The PDK used here is ASAP7 with modified .lib files: the timing, capacitance and power values were changed, while the .lef, .gds and wire RC files are unchanged. All results below are for the modified .lib, and differ from what the original PDK gives.

[config.mk]
export PLATFORM = asap7
export DESIGN_NAME = fetch_control_unit
export DESIGN_NICKNAME = d
export VERILOG_FILES = /design/src/rtl/fetch_control_unit.sv
export SDC_FILE = /design/constraint.sdc
export NUM_CORES = 1
export LEC_CHECK = 0
export BUFFER_PORTS_ARGS = -buffer_cell BUFx2_ASAP7_75t_R
export CAP_MARGIN = 20
export CORE_UTILIZATION = 46
export CORNER = TC
export CTS_CLUSTER_SIZE = 10
export DETAILED_ROUTE_END_ITERATION = 7
export PLACE_DENSITY = 0.74
export SLEW_MARGIN = 15
export SYNTH_ARGS = -nofsm -noshare
export SYNTH_HDL_FRONTEND = slang
export SYNTH_SLANG_ARGS = --single-unit
export TC_NLDM_LIB_FILES = /design/modified/asap7sc7p5t_AO_RVT_TT_nldm_211120.lib /design/modified/asap7sc7p5t_INVBUF_RVT_TT_nldm_220122.lib /design/modified/asap7sc7p5t_OA_RVT_TT_nldm_211120.lib /design/modified/asap7sc7p5t_SIMPLE_RVT_TT_nldm_211120.lib /design/modified/asap7sc7p5t_SEQ_RVT_TT_nldm_220123.lib
[constraint.sdc]
# times in ps, capacitances in fF
create_clock -name i_clock -period 590 [get_ports i_clock]
set_input_delay 118 -clock i_clock [delete_from_list [all_inputs] [get_ports i_clock]]
set_output_delay 118 -clock i_clock [all_outputs]
set_load 0.5 [all_outputs]
[src/rtl/fetch_control_unit.sv]
// Fetch-stage controller: owns the program counter and drives the IR1
// load/flush strobes. Handles hazard stalls, taken-branch redirects with a
// configurable squash window, and a STOP halt released by resume or branch.
module fetch_control_unit #(
    parameter int                      PC_WIDTH     = 8,
    parameter int                      OPCODE_WIDTH = 4,
    parameter logic [OPCODE_WIDTH-1:0] STOP_OPCODE  = 1,
    parameter logic [PC_WIDTH-1:0]     RESET_PC     = 0,
    parameter int                      FLUSH_CYCLES = 1
) (
    input  logic                    i_clock,
    input  logic                    i_reset,
    input  logic                    i_stall,
    input  logic                    i_branch,
    input  logic [PC_WIDTH-1:0]     i_branch_target,
    input  logic [OPCODE_WIDTH-1:0] i_instr_opcode,
    input  logic                    i_resume,
    output logic [PC_WIDTH-1:0]     o_pc,
    output logic                    o_pc_write,
    output logic                    o_pc_sel,
    output logic                    o_ir1_load,
    output logic                    o_ir1_flush,
    output logic                    o_halted
);

    // Squash counter only needs to hold FLUSH_CYCLES-1, but keep at least one bit.
    localparam int CNT_W = (FLUSH_CYCLES > 1) ? $clog2(FLUSH_CYCLES + 1) : 1;
    localparam logic [CNT_W-1:0] CNT_LOAD = CNT_W'(FLUSH_CYCLES - 1);

    typedef enum logic [1:0] {
        ST_RUN   = 2'd0,
        ST_FLUSH = 2'd1,
        ST_HALT  = 2'd2
    } state_t;

    state_t              r_state;
    state_t              w_state_next;
    logic [PC_WIDTH-1:0] r_pc;
    logic [PC_WIDTH-1:0] w_pc_next;
    logic [PC_WIDTH-1:0] w_pc_inc;
    logic [CNT_W-1:0]    r_flush_cnt;
    logic [CNT_W-1:0]    w_flush_cnt_next;
    logic                r_halted;

    // Sequential PC advance wraps naturally at 2^PC_WIDTH.
    assign w_pc_inc = r_pc + PC_WIDTH'(1);

    // Next-state, next-PC and strobe decode; branch outranks resume, stall and STOP.
    always_comb begin
        w_state_next     = r_state;
        w_pc_next        = r_pc;
        w_flush_cnt_next = r_flush_cnt;
        o_pc_write       = 1'b0;
        o_pc_sel         = 1'b0;
        o_ir1_load       = 1'b0;
        o_ir1_flush      = 1'b0;
        if (i_reset) begin
            // Strobes stay low while reset is held; registers are cleared asynchronously.
        end else if (i_branch) begin
            // Older taken branch wins everywhere, including out of HALT (STOP was wrong-path).
            o_pc_write  = 1'b1;
            o_pc_sel    = 1'b1;
            o_ir1_load  = 1'b1;
            o_ir1_flush = 1'b1;
            w_pc_next   = i_branch_target;
            if (FLUSH_CYCLES > 1) begin
                w_state_next     = ST_FLUSH;
                w_flush_cnt_next = CNT_LOAD;
            end else begin
                w_state_next     = ST_RUN;
                w_flush_cnt_next = '0;
            end
        end else begin
            case (r_state)
                ST_RUN: begin
                    if (i_stall) begin
                        // Hold everything while the hazard unit stalls.
                    end else if (i_instr_opcode == STOP_OPCODE) begin
                        // Park on the STOP address; resume steps past it.
                        w_state_next = ST_HALT;
                    end else begin
                        o_pc_write = 1'b1;
                        o_ir1_load = 1'b1;
                        w_pc_next  = w_pc_inc;
                    end
                end
                ST_FLUSH: begin
                    if (!i_stall) begin
                        // Wrong-path words are squashed, so STOP is not decoded here.
                        o_pc_write       = 1'b1;
                        o_ir1_load       = 1'b1;
                        o_ir1_flush      = 1'b1;
                        w_pc_next        = w_pc_inc;
                        w_flush_cnt_next = r_flush_cnt - CNT_W'(1);
                        if (r_flush_cnt <= CNT_W'(1)) begin
                            w_state_next = ST_RUN;
                        end
                    end
                end
                ST_HALT: begin
                    if (i_resume) begin
                        // Step past the STOP word without loading IR1.
                        o_pc_write   = 1'b1;
                        w_pc_next    = w_pc_inc;
                        w_state_next = ST_RUN;
                    end
                end
                default: begin
                    w_state_next = ST_RUN;
                end
            endcase
        end
    end

    // State, PC, squash counter and halted flag registers with asynchronous reset.
    always_ff @(posedge i_clock or posedge i_reset) begin
        if (i_reset) begin
            r_state     <= ST_RUN;
            r_pc        <= RESET_PC;
            r_flush_cnt <= '0;
            r_halted    <= 1'b0;
        end else begin
            r_state     <= w_state_next;
            r_pc        <= w_pc_next;
            r_flush_cnt <= w_flush_cnt_next;
            r_halted    <= (w_state_next == ST_HALT);
        end
    end

    assign o_pc     = r_pc;
    assign o_halted = r_halted;

endmodule

[asap7_excerpts/config.mk]
# Excerpt of asap7/config.mk
# The design's config.mk overrides what is set with ?=.
export DONT_USE_CELLS          = *x1p*_ASAP7* *xp*_ASAP7*
export DONT_USE_CELLS          += SDF* ICG*
export IO_PLACER_H             ?= M4
export IO_PLACER_V             ?= M5
export PLACE_DENSITY ?= 0.60
export MIN_ROUTING_LAYER       ?= M2
export MIN_CLK_ROUTING_LAYER   ?= M4
export MAX_ROUTING_LAYER       ?= M7
[asap7_excerpts/tech.lef]
# Excerpt of asap7/lef/asap7_tech_1x_201209.lef
LAYER M1
  TYPE ROUTING ;
  DIRECTION VERTICAL ;
  PITCH 0.036 ;
  WIDTH 0.018 ;
END M1
LAYER M2
  TYPE ROUTING ;
  DIRECTION HORIZONTAL ;
  WIDTH 0.018 ;
  PITCH 0.045 0.036 ;
END M2
LAYER M3
  TYPE ROUTING ;
  DIRECTION VERTICAL ;
  PITCH 0.036 ;
  WIDTH 0.018 ;
END M3
LAYER M4
  TYPE ROUTING ;
  DIRECTION HORIZONTAL ;
  PITCH 0.048 ;
  WIDTH 0.024 ;
END M4
LAYER M5
  TYPE ROUTING ;
  DIRECTION VERTICAL ;
  PITCH 0.048 ;
  WIDTH 0.024 ;
END M5
LAYER M6
  TYPE ROUTING ;
  DIRECTION HORIZONTAL ;
  PITCH 0.064 ;
  WIDTH 0.032 ;
END M6
LAYER M7
  TYPE ROUTING ;
  DIRECTION VERTICAL ;
  PITCH 0.064 ;
  WIDTH 0.032 ;
  TYPE ROUTING ;
  DIRECTION VERTICAL ;
END M7
# Excerpt of asap7/lef/asap7sc7p5t_28_R_1x_220121a.lef
SITE asap7sc7p5t
  CLASS CORE ;
  SIZE 0.054 BY 0.270 ;
END asap7sc7p5t
[asap7_excerpts/setRC.tcl]
# Excerpt of asap7/setRC.tcl
# kohm/um and fF/um, for estimates until the routed wires are extracted.
set_layer_rc -layer M2 -resistance 4.62311E-02 -capacitance 1.84542E-01
set_layer_rc -layer M3 -resistance 3.63251E-02 -capacitance 1.53955E-01
set_layer_rc -layer M4 -resistance 2.03083E-02 -capacitance 1.89434E-01
set_layer_rc -layer M5 -resistance 1.93005E-02 -capacitance 1.71593E-01
set_layer_rc -layer M6 -resistance 1.18619E-02 -capacitance 1.76146E-01
set_layer_rc -layer M7 -resistance 1.25311E-02 -capacitance 1.47030E-01
set_wire_rc -signal -resistance 3.23151E-02 -capacitance 1.73323E-01
set_wire_rc -clock -resistance 5.13971E-02 -capacitance 1.44549E-01
[asap7_excerpts/modified/cells.lib]
/* Modified .lib (not the original ASAP7 values) */
/* An excerpt, not the whole library; the values are the modified ones that the flow read. Cells:
   for some kinds of gate, the type with the most total area after synthesis (run 1). It also covers
   part of the worst setup path after layout (run 1). Delay tables are given for some arcs of that
   path, cut to the rows and columns near its slews and loads. Where several tables fit an arc's
   edges, the slowest sets its delay; tables that set no delay on this path are left out. Further
   tables are examples, with their first few index points only. All files have the units and
   conditions of the first. Other cells, attributes and tables are omitted. */
/* /design/modified/asap7sc7p5t_AO_RVT_TT_nldm_211120.lib (modified) */
library (asap7sc7p5t_AO_RVT_TT_nldm_211120) {
  delay_model : table_lookup;
  capacitive_load_unit (1,ff);
  leakage_power_unit : "1pW";
  time_unit : "1ps";
  voltage_unit : "1V";
  input_threshold_pct_fall : 50;
  input_threshold_pct_rise : 50;
  nom_voltage : 0.7;
  output_threshold_pct_fall : 50;
  output_threshold_pct_rise : 50;
  slew_lower_threshold_pct_fall : 10;
  slew_lower_threshold_pct_rise : 10;
  slew_upper_threshold_pct_fall : 90;
  slew_upper_threshold_pct_rise : 90;
  lu_table_template (delay_template_7x7_x1) {
    variable_1 : input_net_transition;
    variable_2 : total_output_net_capacitance;
  }
  power_lut_template (power_template_7x7_x1) {
    variable_1 : input_transition_time;
    variable_2 : total_output_net_capacitance;
  }
  cell (AO21x1_ASAP7_75t_R) {
    area : 0.08748;
    leakage_power () {
      value : 47.3199;
    }
    pin (Y) {
      direction : output;
      function : "(A1 * A2) + (B)";
      internal_power () {
        related_pin : "B";
        when : "(!A1 * !A2)";
        rise_power (power_template_7x7_x1) {
          index_1 ("5, 10");
          index_2 ("0.72, 1.44");
          values ( \
            "0.104104, 0.10828", \
            "0.0998194, 0.103759" \
          );
        }
      }
    }
    pin (A1) {
      direction : input;
      capacitance : 0.467061;
    }
    pin (A2) {
      direction : input;
      capacitance : 0.478817;
    }
    pin (B) {
      direction : input;
      capacitance : 0.479419;
    }
  }
  cell (AO31x2_ASAP7_75t_R) {
    area : 0.23328;
    pin (Y) {
      direction : output;
      function : "(A1 * A2 * A3) + (B)";
      timing () {
        related_pin : "B";
        timing_sense : positive_unate;
        timing_type : combinational;
        when : "(A1 * A2 * !A3)";
        cell_rise (delay_template_7x7_x1) {
          index_1 ("10, 20");
          index_2 ("11.52, 23.04");
          values ( \
            "43.9549, 65.3411", \
            "47.1052, 68.5064" \
          );
        }
      }
    }
    pin (A1) {
      direction : input;
      capacitance : 0.93035;
    }
    pin (A2) {
      direction : input;
      capacitance : 0.86599;
    }
    pin (A3) {
      direction : input;
      capacitance : 0.857346;
    }
    pin (B) {
      direction : input;
      capacitance : 0.765891;
    }
  }
}
/* /design/modified/asap7sc7p5t_INVBUF_RVT_TT_nldm_220122.lib (modified) */
library (asap7sc7p5t_INVBUF_RVT_TT_nldm_211120) {
  lu_table_template (delay_template_7x7_x1) {
    variable_1 : input_net_transition;
    variable_2 : total_output_net_capacitance;
  }
  cell (BUFx2_ASAP7_75t_R) {
    area : 0.0729;
    leakage_power () {
      value : 57.2989;
    }
    pin (Y) {
      direction : output;
      function : "A";
      timing () {
        related_pin : "A";
        timing_sense : positive_unate;
        timing_type : combinational;
        cell_rise (delay_template_7x7_x1) {
          index_1 ("40, 80, 160");
          index_2 ("1.44, 2.88, 5.76");
          values ( \
            "26.8002, 30.1088, 36.0092", \
            "33.9262, 37.3334, 43.2766", \
            "43.3105, 47.0157, 53.0562" \
          );
        }
        cell_fall (delay_template_7x7_x1) {
          index_1 ("5, 10, 20");
          index_2 ("1.44, 2.88, 5.76");
          values ( \
            "17.9149, 20.8722, 25.9771", \
            "19.5497, 22.528, 27.6335", \
            "23.1193, 26.0145, 31.055" \
          );
        }
      }
    }
    pin (A) {
      direction : input;
      capacitance : 0.443452;
    }
  }
  cell (INVx1_ASAP7_75t_R) {
    area : 0.04374;
    leakage_power () {
      value : 30.6953;
    }
    pin (Y) {
      direction : output;
      function : "!A";
    }
    pin (A) {
      direction : input;
      capacitance : 0.570334;
    }
  }
  cell (INVx4_ASAP7_75t_R) {
    area : 0.08748;
    pin (Y) {
      direction : output;
      function : "!A";
      timing () {
        related_pin : "A";
        timing_sense : negative_unate;
        timing_type : combinational;
        cell_rise (delay_template_7x7_x1) {
          index_1 ("5, 10, 20, 40");
          index_2 ("11.52, 23.04");
          values ( \
            "15.4729, 27.0295", \
            "17.2191, 28.8886", \
            "21.1721, 32.8256", \
            "28.3089, 40.4888" \
          );
        }
      }
    }
    pin (A) {
      direction : input;
      capacitance : 2.14953;
    }
  }
}
/* /design/modified/asap7sc7p5t_OA_RVT_TT_nldm_211120.lib (modified) */
library (asap7sc7p5t_OA_RVT_TT_nldm_211120) {
  lu_table_template (delay_template_7x7_x1) {
    variable_1 : input_net_transition;
    variable_2 : total_output_net_capacitance;
  }
  power_lut_template (power_template_7x7_x1) {
    variable_1 : input_transition_time;
    variable_2 : total_output_net_capacitance;
  }
  cell (OAI21x1_ASAP7_75t_R) {
    area : 0.11664;
    leakage_power () {
      value : 86.8527;
    }
    pin (Y) {
      direction : output;
      function : "(!A1 * !A2) + (!B)";
      timing () {
        related_pin : "A1";
        timing_sense : negative_unate;
        timing_type : combinational;
        cell_rise (delay_template_7x7_x1) {
          index_1 ("5, 10, 20");
          index_2 ("0.72, 1.44");
          values ( \
            "7.1288, 9.09517", \
            "8.17553, 10.1616", \
            "10.3467, 12.4359" \
          );
        }
      }
      internal_power () {
        related_pin : "B";
        when : "(!A1 * A2)";
        rise_power (power_template_7x7_x1) {
          index_1 ("5, 10");
          index_2 ("0.72, 1.44, 2.88");
          values ( \
            "0.510024, 0.515502, 0.524304", \
            "0.495168, 0.505089, 0.508695" \
          );
        }
      }
    }
    pin (A1) {
      direction : input;
      capacitance : 0.800928;
    }
    pin (A2) {
      direction : input;
      capacitance : 0.685798;
    }
    pin (B) {
      direction : input;
      capacitance : 0.900497;
    }
  }
}
/* /design/modified/asap7sc7p5t_SIMPLE_RVT_TT_nldm_211120.lib (modified) */
library (asap7sc7p5t_SIMPLE_RVT_TT_nldm_211120) {
  lu_table_template (delay_template_7x7_x1) {
    variable_1 : input_net_transition;
    variable_2 : total_output_net_capacitance;
  }
  cell (AND3x1_ASAP7_75t_R) {
    area : 0.08748;
    leakage_power () {
      value : 37.2812;
    }
    pin (Y) {
      direction : output;
      function : "(A * B * C)";
    }
    pin (A) {
      direction : input;
      capacitance : 0.406931;
    }
    pin (B) {
      direction : input;
      capacitance : 0.38158;
    }
    pin (C) {
      direction : input;
      capacitance : 0.38108;
    }
  }
  cell (AND4x1_ASAP7_75t_R) {
    area : 0.10206;
    pin (Y) {
      direction : output;
      function : "(A * B * C * D)";
      timing () {
        related_pin : "B";
        timing_sense : positive_unate;
        timing_type : combinational;
        cell_rise (delay_template_7x7_x1) {
          index_1 ("20, 40");
          index_2 ("0.72, 1.44");
          values ( \
            "22.8095, 25.8354", \
            "26.0138, 29.0753" \
          );
        }
      }
    }
    pin (A) {
      direction : input;
      capacitance : 0.410288;
    }
    pin (B) {
      direction : input;
      capacitance : 0.381239;
    }
    pin (C) {
      direction : input;
      capacitance : 0.37902;
    }
    pin (D) {
      direction : input;
      capacitance : 0.391768;
    }
  }
  cell (NAND2x1_ASAP7_75t_R) {
    area : 0.08748;
    leakage_power () {
      value : 41.056;
    }
    pin (Y) {
      direction : output;
      function : "(!A) + (!B)";
      timing () {
        related_pin : "A";
        timing_sense : negative_unate;
        timing_type : combinational;
        cell_rise (delay_template_7x7_x1) {
          index_1 ("5, 10");
          index_2 ("0.72, 1.44");
          values ( \
            "7.8866, 10.1394", \
            "9.1903, 11.517" \
          );
        }
      }
    }
    pin (A) {
      direction : input;
      capacitance : 0.742637;
    }
    pin (B) {
      direction : input;
      capacitance : 0.742748;
    }
  }
  cell (NOR2x1_ASAP7_75t_R) {
    area : 0.08748;
    leakage_power () {
      value : 36.9283;
    }
    pin (Y) {
      direction : output;
      function : "(!A * !B)";
      timing () {
        related_pin : "A";
        timing_sense : negative_unate;
        timing_type : combinational;
        cell_rise (delay_template_7x7_x1) {
          index_1 ("5, 10, 20");
          index_2 ("0.72, 1.44, 2.88");
          values ( \
            "9.11622, 11.872, 17.301", \
            "10.5931, 13.3707, 18.8279", \
            "12.938, 16.0287, 21.5152" \
          );
        }
      }
    }
    pin (A) {
      direction : input;
      capacitance : 0.921251;
    }
    pin (B) {
      direction : input;
      capacitance : 0.935806;
    }
  }
  cell (OR3x1_ASAP7_75t_R) {
    area : 0.08748;
    leakage_power () {
      value : 47.4175;
    }
    pin (Y) {
      direction : output;
      function : "(A) + (B) + (C)";
      timing () {
        related_pin : "A";
        timing_sense : positive_unate;
        timing_type : combinational;
        cell_rise (delay_template_7x7_x1) {
          index_1 ("5, 10");
          index_2 ("0.72, 1.44, 2.88");
          values ( \
            "7.98282, 9.819, 13.3084", \
            "8.98824, 10.8209, 14.3159" \
          );
        }
      }
    }
    pin (A) {
      direction : input;
      capacitance : 0.508698;
    }
    pin (B) {
      direction : input;
      capacitance : 0.475633;
    }
    pin (C) {
      direction : input;
      capacitance : 0.475879;
    }
  }
  cell (TIEHIx1_ASAP7_75t_R) {
    area : 0.04374;
    leakage_power () {
      value : 0.68393;
    }
    pin (H) {
      direction : output;
      function : "1";
    }
  }
}
/* /design/modified/asap7sc7p5t_SEQ_RVT_TT_nldm_220123.lib (modified) */
library (asap7sc7p5t_SEQ_RVT_TT_nldm_220123) {
  lu_table_template (delay_template_7x7) {
    variable_1 : input_net_transition;
    variable_2 : total_output_net_capacitance;
  }
  power_lut_template (passive_power_template_7x1) {
    variable_1 : input_transition_time;
  }
  cell (DFFASRHQNx1_ASAP7_75t_R) {
    area : 0.37908;
    leakage_power () {
      value : 124.079;
    }
    pin (QN) {
      direction : output;
      function : "IQN";
      timing () {
        related_pin : "CLK";
        timing_sense : non_unate;
        timing_type : rising_edge;
        cell_rise (delay_template_7x7) {
          index_1 ("5, 10");
          index_2 ("0.72, 1.44");
          values ( \
            "45.6445, 50.2606", \
            "47.1795, 51.7941" \
          );
        }
      }
    }
    pin (CLK) {
      direction : input;
      capacitance : 0.435125;
      internal_power () {
        when : "(!D * !RESETN * !SETN * !QN)";
        rise_power (passive_power_template_7x1) {
          index_1 ("5, 10");
          values ( \
            "0.256333, 0.253544" \
          );
        }
      }
    }
    pin (D) {
      direction : input;
      capacitance : 0.527978;
    }
    pin (RESETN) {
      direction : input;
      capacitance : 0.695403;
    }
    pin (SETN) {
      direction : input;
      capacitance : 1.01468;
    }
    ff (IQN,IQNN) {
      clear : "!SETN";
      clocked_on : "CLK";
      next_state : "!D";
      preset : "!RESETN";
    }
  }
}
Results with the modified .lib:
# == Cells and area after synthesis (run 1), for the excerpt's cell types ==
# synth_cell_usage
cell_type,count,area_um2
DFFASRHQNx1,11,4.170
OAI21x1,9,1.050
AO21x1,8,0.700
INVx1,15,0.656
AND3x1,5,0.437
OR3x1,5,0.437
AND4x1,3,0.306
BUFx2,4,0.292
NOR2x1,3,0.262
AO31x2,1,0.233
INVx4,1,0.087
NAND2x1,1,0.087
TIEHIx1,1,0.044
types not in the excerpt (14),23,2.770
all cells,90,11.533

# == Slew, load and delay along the final worst setup path (run 1) ==
# With extracted wires. A load is pins plus wire; the timer also models wire resistance, so a delay can differ from the table's value at that load.
# layout_launch
kind,input to output
input_arrival_ps,118.0
# layout_arcs
cell_type,arc,edges,input_wire_delay_ps,input_transition_ps,fanout,load_fF,cell_delay_ps,t_out_ps
BUFx2,A -> Y,fall -> fall,0.0,0.1,4,4.33,21.7,139.7
INVx4,A -> Y,fall -> rise,0.3,19.3,16,11.66,20.4,160.5
AND4x1,B -> Y,rise -> rise,0.7,31.1,1,0.89,25.3,186.5
AO31x2,B -> Y,rise -> rise,0.1,11.8,17,14.76,48.5,235.0
BUFx2,A -> Y,rise -> rise,4.7,70.6,1,0.64,30.4,270.1
# layout_path_end
arrival_time_ps,270.1
t_required_ps,472.0
setup_slack_ps,201.9

Results with the modified .lib:
==> summary.txt, run 1 <==
Synthesis
  • Synth Register Bits: 11
  • Top-area cell type share of the netlist area: 0.3616
  • Asr flop ratio synth: 1.000
  • Synth top cells by count: INVx1 (15), DFFASRHQNx1 (11), OAI21x1 (9), AO21x1 (8)
  • Most frequent cell after synthesis: INVx1
  • XOR/XNOR Fraction of Synth Area: 0
  • Post-synthesis simple-gate area fraction: 0.1757
  • Top cell type by total area after synthesis: DFFASRHQNx1
  • Top FF cell, synth: DFFASRHQNx1
  • Syn Inst Count: 90
  • Post-synthesis compound-gate area fraction: 0.3262
  • Adder-Cell Fraction of Synth Area: 0
  • Largest family of logic cells by synthesized area: compound AO/OA/AOI/OAI gates
  • Register area share after synthesis: 0.3616
  • Synthesized cell area: 11.53 sq um
  • Warnings, synthesis: 1
  • Synth unique cells: 27
  • Top post-synthesis cells by area: DFFASRHQNx1 (36%), OAI21x1 (9.1%), AO21x1 (6.1%)
  • Synthesized area per cell: 0.1281 sq um

STA
  • Worst rel slew slack: 0.7777
  • Count of final setup violators: 0
  • Final Slew Violations: 0
  • Skew final: 3.065 ps
  • Final hold violation count: 0
  • Final period utilization: 0.6578
  • Final worst slack: 201.9 ps
  • Final worst path period need: 388.1 ps
  • Pin slew with the least headroom to its limit: 71.15 ps
  • Final TNS setup: 0 ps
  • Setup repair after global routing missed its margin: false
  • Fmax: 2577 MHz

Drt
  • DRC: 0
  • WL per Instance: 1.377 microns
  • Routed WL: 223 microns
  • Drt first pass iters: 1
  • Via density: 5.895
  • Detailed Route Iter0 Violations: 0
  • Total number of vias: 955
  • Routed Antenna Nets: 0

Place
  • Post-DP HPWL: 172.7 microns
  • Port bufs: 29
  • Setup Slack @ Placement: 203.6 ps
  • Global placement routability congestion: 0.4762

Clocking
  • CTS tree: built
  • TritonCTS buffer count: 3
  • Post-cts hold buffer count: 0
  • Sink Count: 11
  • Resized cells post-CTS: 0
  • Post-CTS Repair Setup Buffers: 0
  • Root buf cell: BUFx2
  • Clock latency on the worst-skew pair: 39 ps
  • CTS H-tree depth: 1
  • Clock buffer depth: 2
  • Worst-path clk slew: 22 ps

Pwr
  • Clk pwr share: 0.196
  • Sequential group share of total power: 0.409
  • Max VDD drop: 0.001356 V
  • NetSw: 23.83 uW
  • P_leak: 4.141 nW
  • Sw frac: 0.3689
  • Logic gate share of total power: 0.395
  • Cell Pwr Density: 4399 nW/um^2
  • Internal: 40.76 uW

Die
  • Die Wd: 7.007 microns
  • Placeable Area: 24.14 sq um
  • Site Rows: 18
  • Top Ports: 30
  • Die height: 7.007 microns
  • Die Area: 49.10 sq um
  • Initial Util: 0.4777

Job
  • Max-cap violations: 0

Critical path
  • CP Max Fanout: 17
  • Crit end category: primary output
  • CP required: 472 ps
  • Worst EP arrival: 270 ps
  • Setup CP Type: primary input to primary output
  • Type of origin of the critical path: primary input

Layout
  • Post-layout nets: 144
  • Synth-to-layout area growth: 27.31%
  • Diode count: 0
  • Share of layout cells above drive strength 1: 0.3413
  • # fillers: 152

GRT
  • Total grt overflow: 0
  • Gr usage total: 0.05639
  • Largest net degree at the start of global routing: 21
  • First-pass GRT wire length: 368 microns
  • Vias in the first global route: 934

Run status
  • Status: complete, no violations

Min path
  • Hold Crit Class: flop to flop
sequential cells by signal (all words and copies together), names as in the netlist:
register,cells
o_pc,8
r_state,2
o_halted,1
power by group through the flow:
| stage | combinational [mW] | clock, mW | sequential (mW) |
|---|---|---|---|
| final | 0.0255 | 0.0127 | 0.0264 |
| after global placement | 0.0253 | 0 | 0.0270 |
| after global routing | 0.0272 | 0.0139 | 0.0268 |
| after detailed placement | 0.0256 | 0 | 0.0269 |
| after floorplan | 0.0202 | 0 | 0.0255 |
| after CTS | 0.0257 | 0.0128 | 0.0264 |
path summary, 6_finish.rpt:
check                           depth (start not counted)  slack [ps]          to        from
worst min-delay path                                    1          53     o_pc[2]     o_pc[2]
min in group asynchronous                               2          88     o_pc[3]     i_reset
worst max-delay path                                    5         202  o_pc_write     i_reset
max in group asynchronous                               2         483     o_pc[6]     i_reset
worst max register to register                          5         384     o_pc[0]  r_state[1]
worst min register to register                          1          53     o_pc[2]     o_pc[2]
final cells by class:
class,instances,area (sq um),share of cell area
tie cells,11,0.4811,0.03277
inverters,17,0.8019,0.05462
clock buffers,3,0.2187,0.01490
well taps,36,1.050,0.07150
repair buffers,29,2.114,0.1440
flip-flops and latches,11,4.170,0.2840
clock inverters,1,0.05832,0.003972
multi-input cells,54,5.788,0.3942
metrics by stage:
stage	utilization	cell area (sq um)	total power [mW]	std cells	hold WS, ps
2_1_floorplan	-	11.97	0.04575	100	50.12
3_3_place_gp	0.5966	14.41	0.05222	158	54.25
3_5_place_dp	0.5966	14.41	0.05246	158	53.78
4_1_cts	0.6081	14.68	0.06490	162	52.93
5_1_grt	0.6081	14.68	0.06781	162	54.91
6_report	0.6081	14.68	0.06459	162	52.85
cell families after synthesis:
family                 Yosys count
AO/OA/AOI/OAI                   32
buffers and inverters           24
AND/OR/NAND/NOR                 22
flip-flops                      11
other                            1
worst max-delay path, cell delays in order:
cell and delay, ps:
BUFx2 22, INVx4 20, AND4x1 25, AO31x2 48, BUFx2 30
per-layer routing:
layer | wire length [microns] | vias to the layer above | GRT usage | part of all wire
M6 | 0 | 0 | 0 | 0
M4 | 13 | 24 | 0.01938 | 0.058
M2 | 82 | 509 | 0.1135 | 0.37
M7 | 0 | - | 0 | 0
M5 | 15 | 0 | 0.02670 | 0.067
M1 | - | 369 | - | -
M3 | 111 | 53 | 0.1162 | 0.50
placed cells by master (no fill, tap or decap), drive strengths merged:
cell	instances
AND2	2
AND3	5
AND4	3
AND5	1
AO21	9
AO22	4
AO31	1
AO32	1
AOI21	4
AOI22	3
BUF	32
DFFASRHQN	11
INV	18
NAND2	1
NOR2	3
OA21	1
OAI21	9
OR2	1
OR3	5
OR5	1
TIEHI	11
Power figures use the tool's default switching activity.
==> inputs of run 2 (changes only) <==
--- a/config.mk
+++ b/config.mk
@@ -7,11 +7,11 @@
 export LEC_CHECK = 0
 export BUFFER_PORTS_ARGS = -buffer_cell BUFx2_ASAP7_75t_R
 export CAP_MARGIN = 20
-export CORE_UTILIZATION = 46
+export CORE_UTILIZATION = 45
 export CORNER = TC
 export CTS_CLUSTER_SIZE = 10
 export DETAILED_ROUTE_END_ITERATION = 7
-export PLACE_DENSITY = 0.74
+export PLACE_DENSITY = 0.76
 export SLEW_MARGIN = 15
 export SYNTH_ARGS = -nofsm -noshare
 export SYNTH_HDL_FRONTEND = slang
==> constraint.sdc (replaced) <==
# times in ps, capacitances in fF
create_clock -name i_clock -period 319 [get_ports i_clock]
set_input_delay 63.8 -clock i_clock [delete_from_list [all_inputs] [get_ports i_clock]]
set_output_delay 63.8 -clock i_clock [all_outputs]
set_load 0.5 [all_outputs]
Results with the modified .lib:
==> summary.txt, run 2 (synthesis gave the netlist of run 1 again) <==
Drt
  • WL per Instance: 1.380 microns (+0.28%)
  • M2 wire length: 78 microns (-4.9%)
  • Detailed Route Iter0 Violations: 23 (+23)
  • M3 Wirelength: 106 microns (-4.5%)
  • Drt first pass iters: 2 (+1)
  • Routed Antenna Nets: 0 (unchanged)
  • Via density: 5.871 (-0.41%)
  • DRC: 0 (unchanged)
  • Routed length on M4: 19 microns (+46%)
  • Total number of vias: 957 (+0.21%)
  • Routed WL: 225 microns (+0.90%)

STA
  • Final period utilization: 0.7784
  • Final TNS setup: 0 ps (unchanged)
  • Final worst path period need: 248.3 ps
  • Worst rel slew slack: 0.7794 (+0.001720)
  • Fmax: 4027 MHz
  • Final Slew Violations: 0 (unchanged)
  • Setup repair after global routing missed its margin: false
  • Pin slew with the least headroom to its limit: 70.60 ps (-0.5505 ps)
  • Count of final setup violators: 0 (unchanged)
  • Skew final: 2.621 ps (-0.4440 ps)
  • Final hold violation count: 0 (unchanged)

Clocking
  • CTS tree: built
  • TritonCTS buffer count: 3 (unchanged)
  • Clock buffer depth: 2 (unchanged)
  • Post-CTS Repair Setup Buffers: 0 (unchanged)
  • Sink Count: 11 (unchanged)
  • Post-cts hold buffer count: 0 (unchanged)
  • Resized cells post-CTS: 0 (unchanged)
  • CTS H-tree depth: 1 (unchanged)
  • Root buf cell: BUFx2
  • Clock latency on the worst-skew pair: 38 ps (about the same)
  • Worst-path clk slew: 20 ps (-2 ps)

GRT
  • GR peak layer: M2
  • Total grt overflow: 0 (unchanged)
  • Vias in the first global route: 928 (-0.64%)
  • Largest net degree at the start of global routing: 21 (unchanged)
  • First-pass GRT wire length: 372 microns (+1.1%)
  • Gr usage total: 0.05784 (+0.001443)
  • GRT M3 Usage: 0.1129 (-0.003367)
  • M2 Usage GRT: 0.1188 (+0.005298)
  • Grt M4 use: 0.01920 (-0.0001779)

Critical path
  • Worst EP arrival: 185 ps (-86 ps)
  • Crit end category: primary output
  • Cell Chain, Critical Path: INVx1 -> AND4x1 -> AO31x2 -> BUFx2
  • Setup CP Type: flop to primary output
  • CP required: 255 ps (-217 ps)
  • WP buf/inv: 2 (-1)
  • Top delay family on crit path: flip-flops
  • CP max stage cell: DFFASRHQNx1
  • Type of origin of the critical path: flop
  • CP peak stage delay: 63 ps (+14 ps)
  • CP Max Fanout: 5 (-12)

Place
  • Global placement routability congestion: 0.4713 (-1.0%)
  • Port bufs: 29 (unchanged)
  • Post-DP HPWL: 184.9 microns (+7.1%)
  • Placed Cells: 159 (+0.63%)

Pwr
  • Logic gate share of total power: 0.392 (-0.003)
  • Max VDD drop: 0.002765 V (+100%)
  • Design Power: 121.0 uW (+87%)
  • NetSw: 43.38 uW (+82%)
  • Sequential group share of total power: 0.406 (-0.003)
  • Sw frac: 0.3586 (-0.01035)
  • Cell Pwr Density: 8184 nW/um^2 (+86%)
  • P_leak: 4.184 nW (+1.1%)
  • Internal: 77.60 uW (+90%)
  • Clk pwr share: 0.202 (+0.006)

Job
  • Max-cap violations: 0 (unchanged)

Die
  • Initial Util: 0.4725 (-0.005147)
  • Site Rows: 18 (unchanged)
  • Die height: 7.062 microns (+0.78%)
  • Top Ports: 30 (unchanged)
  • Die Wd: 7.062 microns (+0.78%)
  • Placeable Area: 24.41 sq um (+1.1%)
  • Die Area: 49.87 sq um (+1.6%)

Layout
  • Most common cell after layout, fill and taps aside: BUFx2
  • Most frequent cells in the layout: BUFx2 (33), INVx1 (15), DFFASRHQNx1 (11), TIEHIx1 (11), OAI21x1 (9)
  • # fillers: 136 (-11%)
  • Synth-to-layout area growth: 28.19%
  • Diode count: 0 (unchanged)
  • Post-Layout Cell Count: 163 (+0.62%)
  • Post-layout nets: 145 (+0.69%)
  • Share of layout cells above drive strength 1: 0.3465 (+0.005187)
  • Fin util: 0.6057 (-0.002357)
  • Max reg flops: 8 (unchanged)

Run status
  • Status: complete, no violations

Min path
  • Hold Crit Class: primary input to asynchronous set/reset pin
-- run 2: final cells by class --
type	count	area [sq um]	area share
Multi-Input combinational cell	54	5.788	0.3915
Sequential cell	11	4.170	0.2821
Clock buffer	4	0.2916	0.01972
Timing Repair Buffer	30	2.202	0.1489
Tap cell	36	1.050	0.07101
Inverter	17	0.8019	0.05424
Tie cell	11	0.4811	0.03254
-- run 2: routing by layer --
metal / part of all wire / up-vias
M3: 0.47 / 67
M6: 0 / 0
M1: - / 371
M4: 0.084 / 22
M2: 0.35 / 497
M5: 0.089 / 0
M7: 0 / -
-- run 2: worst paths after layout --
kind                                          from         end  slack (ps)  cells after the start
worst max-delay path                    r_state[1]  o_pc_write          71                      4
worst min-delay path                       i_reset    o_halted          35                      2
worst max register to register          r_state[1]     o_pc[3]         109                      6
worst min register to register             o_pc[2]     o_pc[2]          53                      1
max in group asynchronous                  i_reset     o_pc[2]         266                      2
min in group i_clock            i_branch_target[1]     o_pc[1]          43                      3
-- run 2: metrics by stage --
step           hold slack (ps)  setup WS (ps)  area [sq um]
2_1_floorplan            50.12          91.88         11.97
5_1_grt                  34.66          64.44         14.78
3_3_place_gp             52.62          79.87         14.49
6_report                 34.92          70.68         14.78
4_1_cts                  35.72          70.59         14.78
3_5_place_dp             53.73          77.48         14.49
-- run 2: power groups by stage --
stage | Clock, mW | Sequential, mW | Combinational, mW
after floorplan | 0 | 0.0472 | 0.0374
after global placement | 0 | 0.0497 | 0.0470
after detailed placement | 0 | 0.0500 | 0.0477
after CTS | 0.0249 | 0.0491 | 0.0479
after global routing | 0.0264 | 0.0497 | 0.0503
final | 0.0245 | 0.0491 | 0.0474
==> inputs of run 3 (changes only) <==
--- a/config.mk
+++ b/config.mk
@@ -5,13 +5,14 @@
 export SDC_FILE = /design/constraint.sdc
 export NUM_CORES = 1
 export LEC_CHECK = 0
+export ABC_AREA = 1
 export BUFFER_PORTS_ARGS = -buffer_cell BUFx2_ASAP7_75t_R
 export CAP_MARGIN = 20
-export CORE_UTILIZATION = 45
+export CORE_UTILIZATION = 46
 export CORNER = TC
 export CTS_CLUSTER_SIZE = 10
 export DETAILED_ROUTE_END_ITERATION = 7
-export PLACE_DENSITY = 0.76
+export PLACE_DENSITY = 0.73
 export SLEW_MARGIN = 15
 export SYNTH_ARGS = -nofsm -noshare
 export SYNTH_HDL_FRONTEND = slang
==> constraint.sdc (replaced) <==
# times in ps, capacitances in fF
create_clock -name i_clock -period 250 [get_ports i_clock]
set_input_delay 50 -clock i_clock [delete_from_list [all_inputs] [get_ports i_clock]]
set_output_delay 50 -clock i_clock [all_outputs]
set_load 0.5 [all_outputs]
Results with the modified .lib:
==> summary.txt, run 3 <==
Die
  • Site Rows: 19 (+1)
  • Placeable Area: 26.87 sq um (+10%)
  • Top Ports: 30 (unchanged)
  • Die height: 7.302 microns (+3.4%)
  • Die Wd: 7.302 microns (+3.4%)
  • Die Area: 53.32 sq um (+6.9%)
  • Initial Util: 0.4813 (+0.008734)

Clocking
  • Worst-path clk slew: 20 ps (about the same)
  • CTS tree: built
  • Post-cts hold buffer count: 0 (unchanged)
  • Root buf cell: BUFx2
  • Resized cells post-CTS: 0 (unchanged)
  • CTS H-tree depth: 1 (unchanged)
  • Clock latency on the worst-skew pair: 38 ps (about the same)
  • Sink Count: 11 (unchanged)
  • Clock buffer depth: 2 (unchanged)
  • Post-CTS Repair Setup Buffers: 2 (+2)
  • TritonCTS buffer count: 3 (unchanged)

Place
  • Post-DP HPWL: 196.8 microns (+6.4%)
  • Port bufs: 29 (unchanged)
  • Setup Slack @ Placement: 35.75 ps (-41.73 ps)
  • Global placement routability congestion: 0.4894 (+3.8%)

Drt
  • Detailed Route Iter0 Violations: 18 (-22%)
  • Drt first pass iters: 2 (unchanged)
  • Via density: 5.308 (-9.6%)
  • Routed WL: 236 microns (+4.9%)
  • DRC: 0 (unchanged)
  • WL per Instance: 1.276 microns (-7.6%)
  • Routed Antenna Nets: 0 (unchanged)
  • Total number of vias: 982 (+2.6%)

Layout
  • Most frequent cells in the layout: BUFx2 (33), NAND2x1 (18), INVx1 (17)
  • Diode count: 0 (unchanged)
  • Max reg flops: 8 (unchanged)
  • Synth-to-layout area growth: 28.53%
  • Fin util: 0.6186 (+0.01282)
  • Most common cell after layout, fill and taps aside: BUFx2
  • Share of layout cells above drive strength 1: 0.3741 (+0.02769)
  • Post-layout nets: 165 (+14%)

Pwr
  • Cell Pwr Density: 10670 nW/um^2 (+30%)
  • Max VDD drop: 0.005770 V (+110%)
  • P_leak: 5.027 nW (+20%)
  • Design Power: 177.4 uW (+47%)

Critical path
  • CP peak stage delay: 67 ps (+5 ps)
  • CP required: 200 ps (-55 ps)
  • Crit end category: primary output
  • Cell Chain, Critical Path: INVx1 -> NAND2x1 -> OR3x1 -> NAND3x2 -> BUFx2
  • Worst reg2reg setup slack: 43 ps (-67 ps)
  • CP Max Fanout: 5 (unchanged)
  • Setup CP Type: flop to primary output
  • Worst EP arrival: 183 ps (-2 ps)
  • Type of origin of the critical path: flop
  • CP max stage cell: DFFASRHQNx1

STA
  • Final worst path period need: 233.0 ps
  • Fmax: 4293 MHz
  • Final hold violation count: 0 (unchanged)
  • Final TNS setup: 0 ps (unchanged)
  • Final worst slack: 17.04 ps (-53.64 ps)
  • Final Slew Violations: 0 (unchanged)
  • Pin slew with the least headroom to its limit: 90.53 ps (+19.93 ps)
  • Count of final setup violators: 0 (unchanged)
  • Worst rel slew slack: 0.7171 (-0.06229)
  • Skew final: 2.943 ps (+0.3223 ps)
  • Setup repair after global routing missed its margin: false
  • Final period utilization: 0.9318

Synthesis
  • Syn Inst Count: 105 (+17%)
  • Register area share after synthesis: 0.3224 (-0.03913)
  • Top post-synthesis cells by area: DFFASRHQNx1 (32%), OAI21x1 (14%), NAND2x1 (12%)
  • Synth top cells by count: NAND2x1 (18), INVx1 (17), OAI21x1 (16), DFFASRHQNx1 (11), AO21x1 (5)
  • Warnings, synthesis: 1 (unchanged)
  • Asr flop ratio synth: 1.000 (unchanged)
  • Synthesized area per cell: 0.1232 sq um (-3.9%)
  • Top FF cell, synth: DFFASRHQNx1
  • Top-area cell type share of the netlist area: 0.3224 (-0.03913)
  • Synthesized cell area: 12.93 sq um (+12%)
  • Synth unique cells: 24 (-11%)
  • Most frequent cell after synthesis: NAND2x1
  • Top cell type by total area after synthesis: DFFASRHQNx1
  • Synth Register Bits: 11 (unchanged)

GRT
  • First-pass GRT wire length: 399 microns (+7.3%)
  • Largest net degree at the start of global routing: 13 (-38%)
  • Gr usage total: 0.06095 (+0.003113)
  • Vias in the first global route: 979 (+5.5%)
  • Total grt overflow: 0 (unchanged)

Job
  • Max-cap violations: 0 (unchanged)

Run status
  • Status: complete, no violations

Min path
  • Hold Crit Class: primary input to flop
## run 3: layout make-up
cell class | count | area (sq um)
inverter | 21 | 1.021
fill | 168 | 10.25
multi-input combinational | 68 | 7.173
sequential | 11 | 4.170
tap | 38 | 1.108
timing repair buffer | 32 | 2.377
clock buffer | 4 | 0.2916
tie | 11 | 0.4811
## run 3: power by group
| group | switching, mW | leakage [nW] | internal, mW |
|---|---|---|---|
| Combinational | 0.0346 | 4.12 | 0.0483 |
| Clock | 0.0159 | 0.115 | 0.0147 |
| Sequential | 0.0106 | 0.793 | 0.0533 |
## run 3: per-stage QoR
step / hold WS [ps] / cells / area (sq um)
detailed placement: 45.84 / 179 / 16.15
global placement: 45.35 / 179 / 16.15
finish: 25.55 / 185 / 16.62
floorplan: 38.24 / 115 / 13.37
CTS: 25.26 / 185 / 16.62
global route: 23.61 / 185 / 16.62
## run 3: critical path: cells and delay by family (launching register included)
family	cells	cell delay (ps)
flops	1	67
simple gates	3	43
buf+inv	2	35
## run 3: worst paths after layout
kind,start,end,depth (start not counted)
hold reg to reg,o_pc[7],o_pc[7],1
setup / recovery,r_state[1],o_pc_write,5
setup reg to reg,r_state[1],o_pc[3],8
min in group asynchronous,i_reset,o_pc[7],3
max in group asynchronous,i_reset,o_pc[5],3
hold / removal,i_branch_target[4],o_pc[4],3
## run 3: kinds of logic after synthesis
group | Yosys count | synth area share
compound gates | 25 | 0.2120
xor+xnor | 3 | 0.03720
buf+inv | 25 | 0.1195
flops | 11 | 0.3224
other cells | 1 | 0.003382
simple gates | 40 | 0.3055
## run 3: per-layer routing
metal / vias to the layer above / routed length, microns / part of all wire / GRT usage
M1: 399 / - / - / -
M3: 52 / 111 / 0.47 / 0.1097
M2: 511 / 87 / 0.37 / 0.1293
M7: - / 0 / 0 / 0
M5: 0 / 13 / 0.055 / 0.03322
M6: 0 / 0 / 0 / 0
M4: 20 / 24 / 0.10 / 0.03006
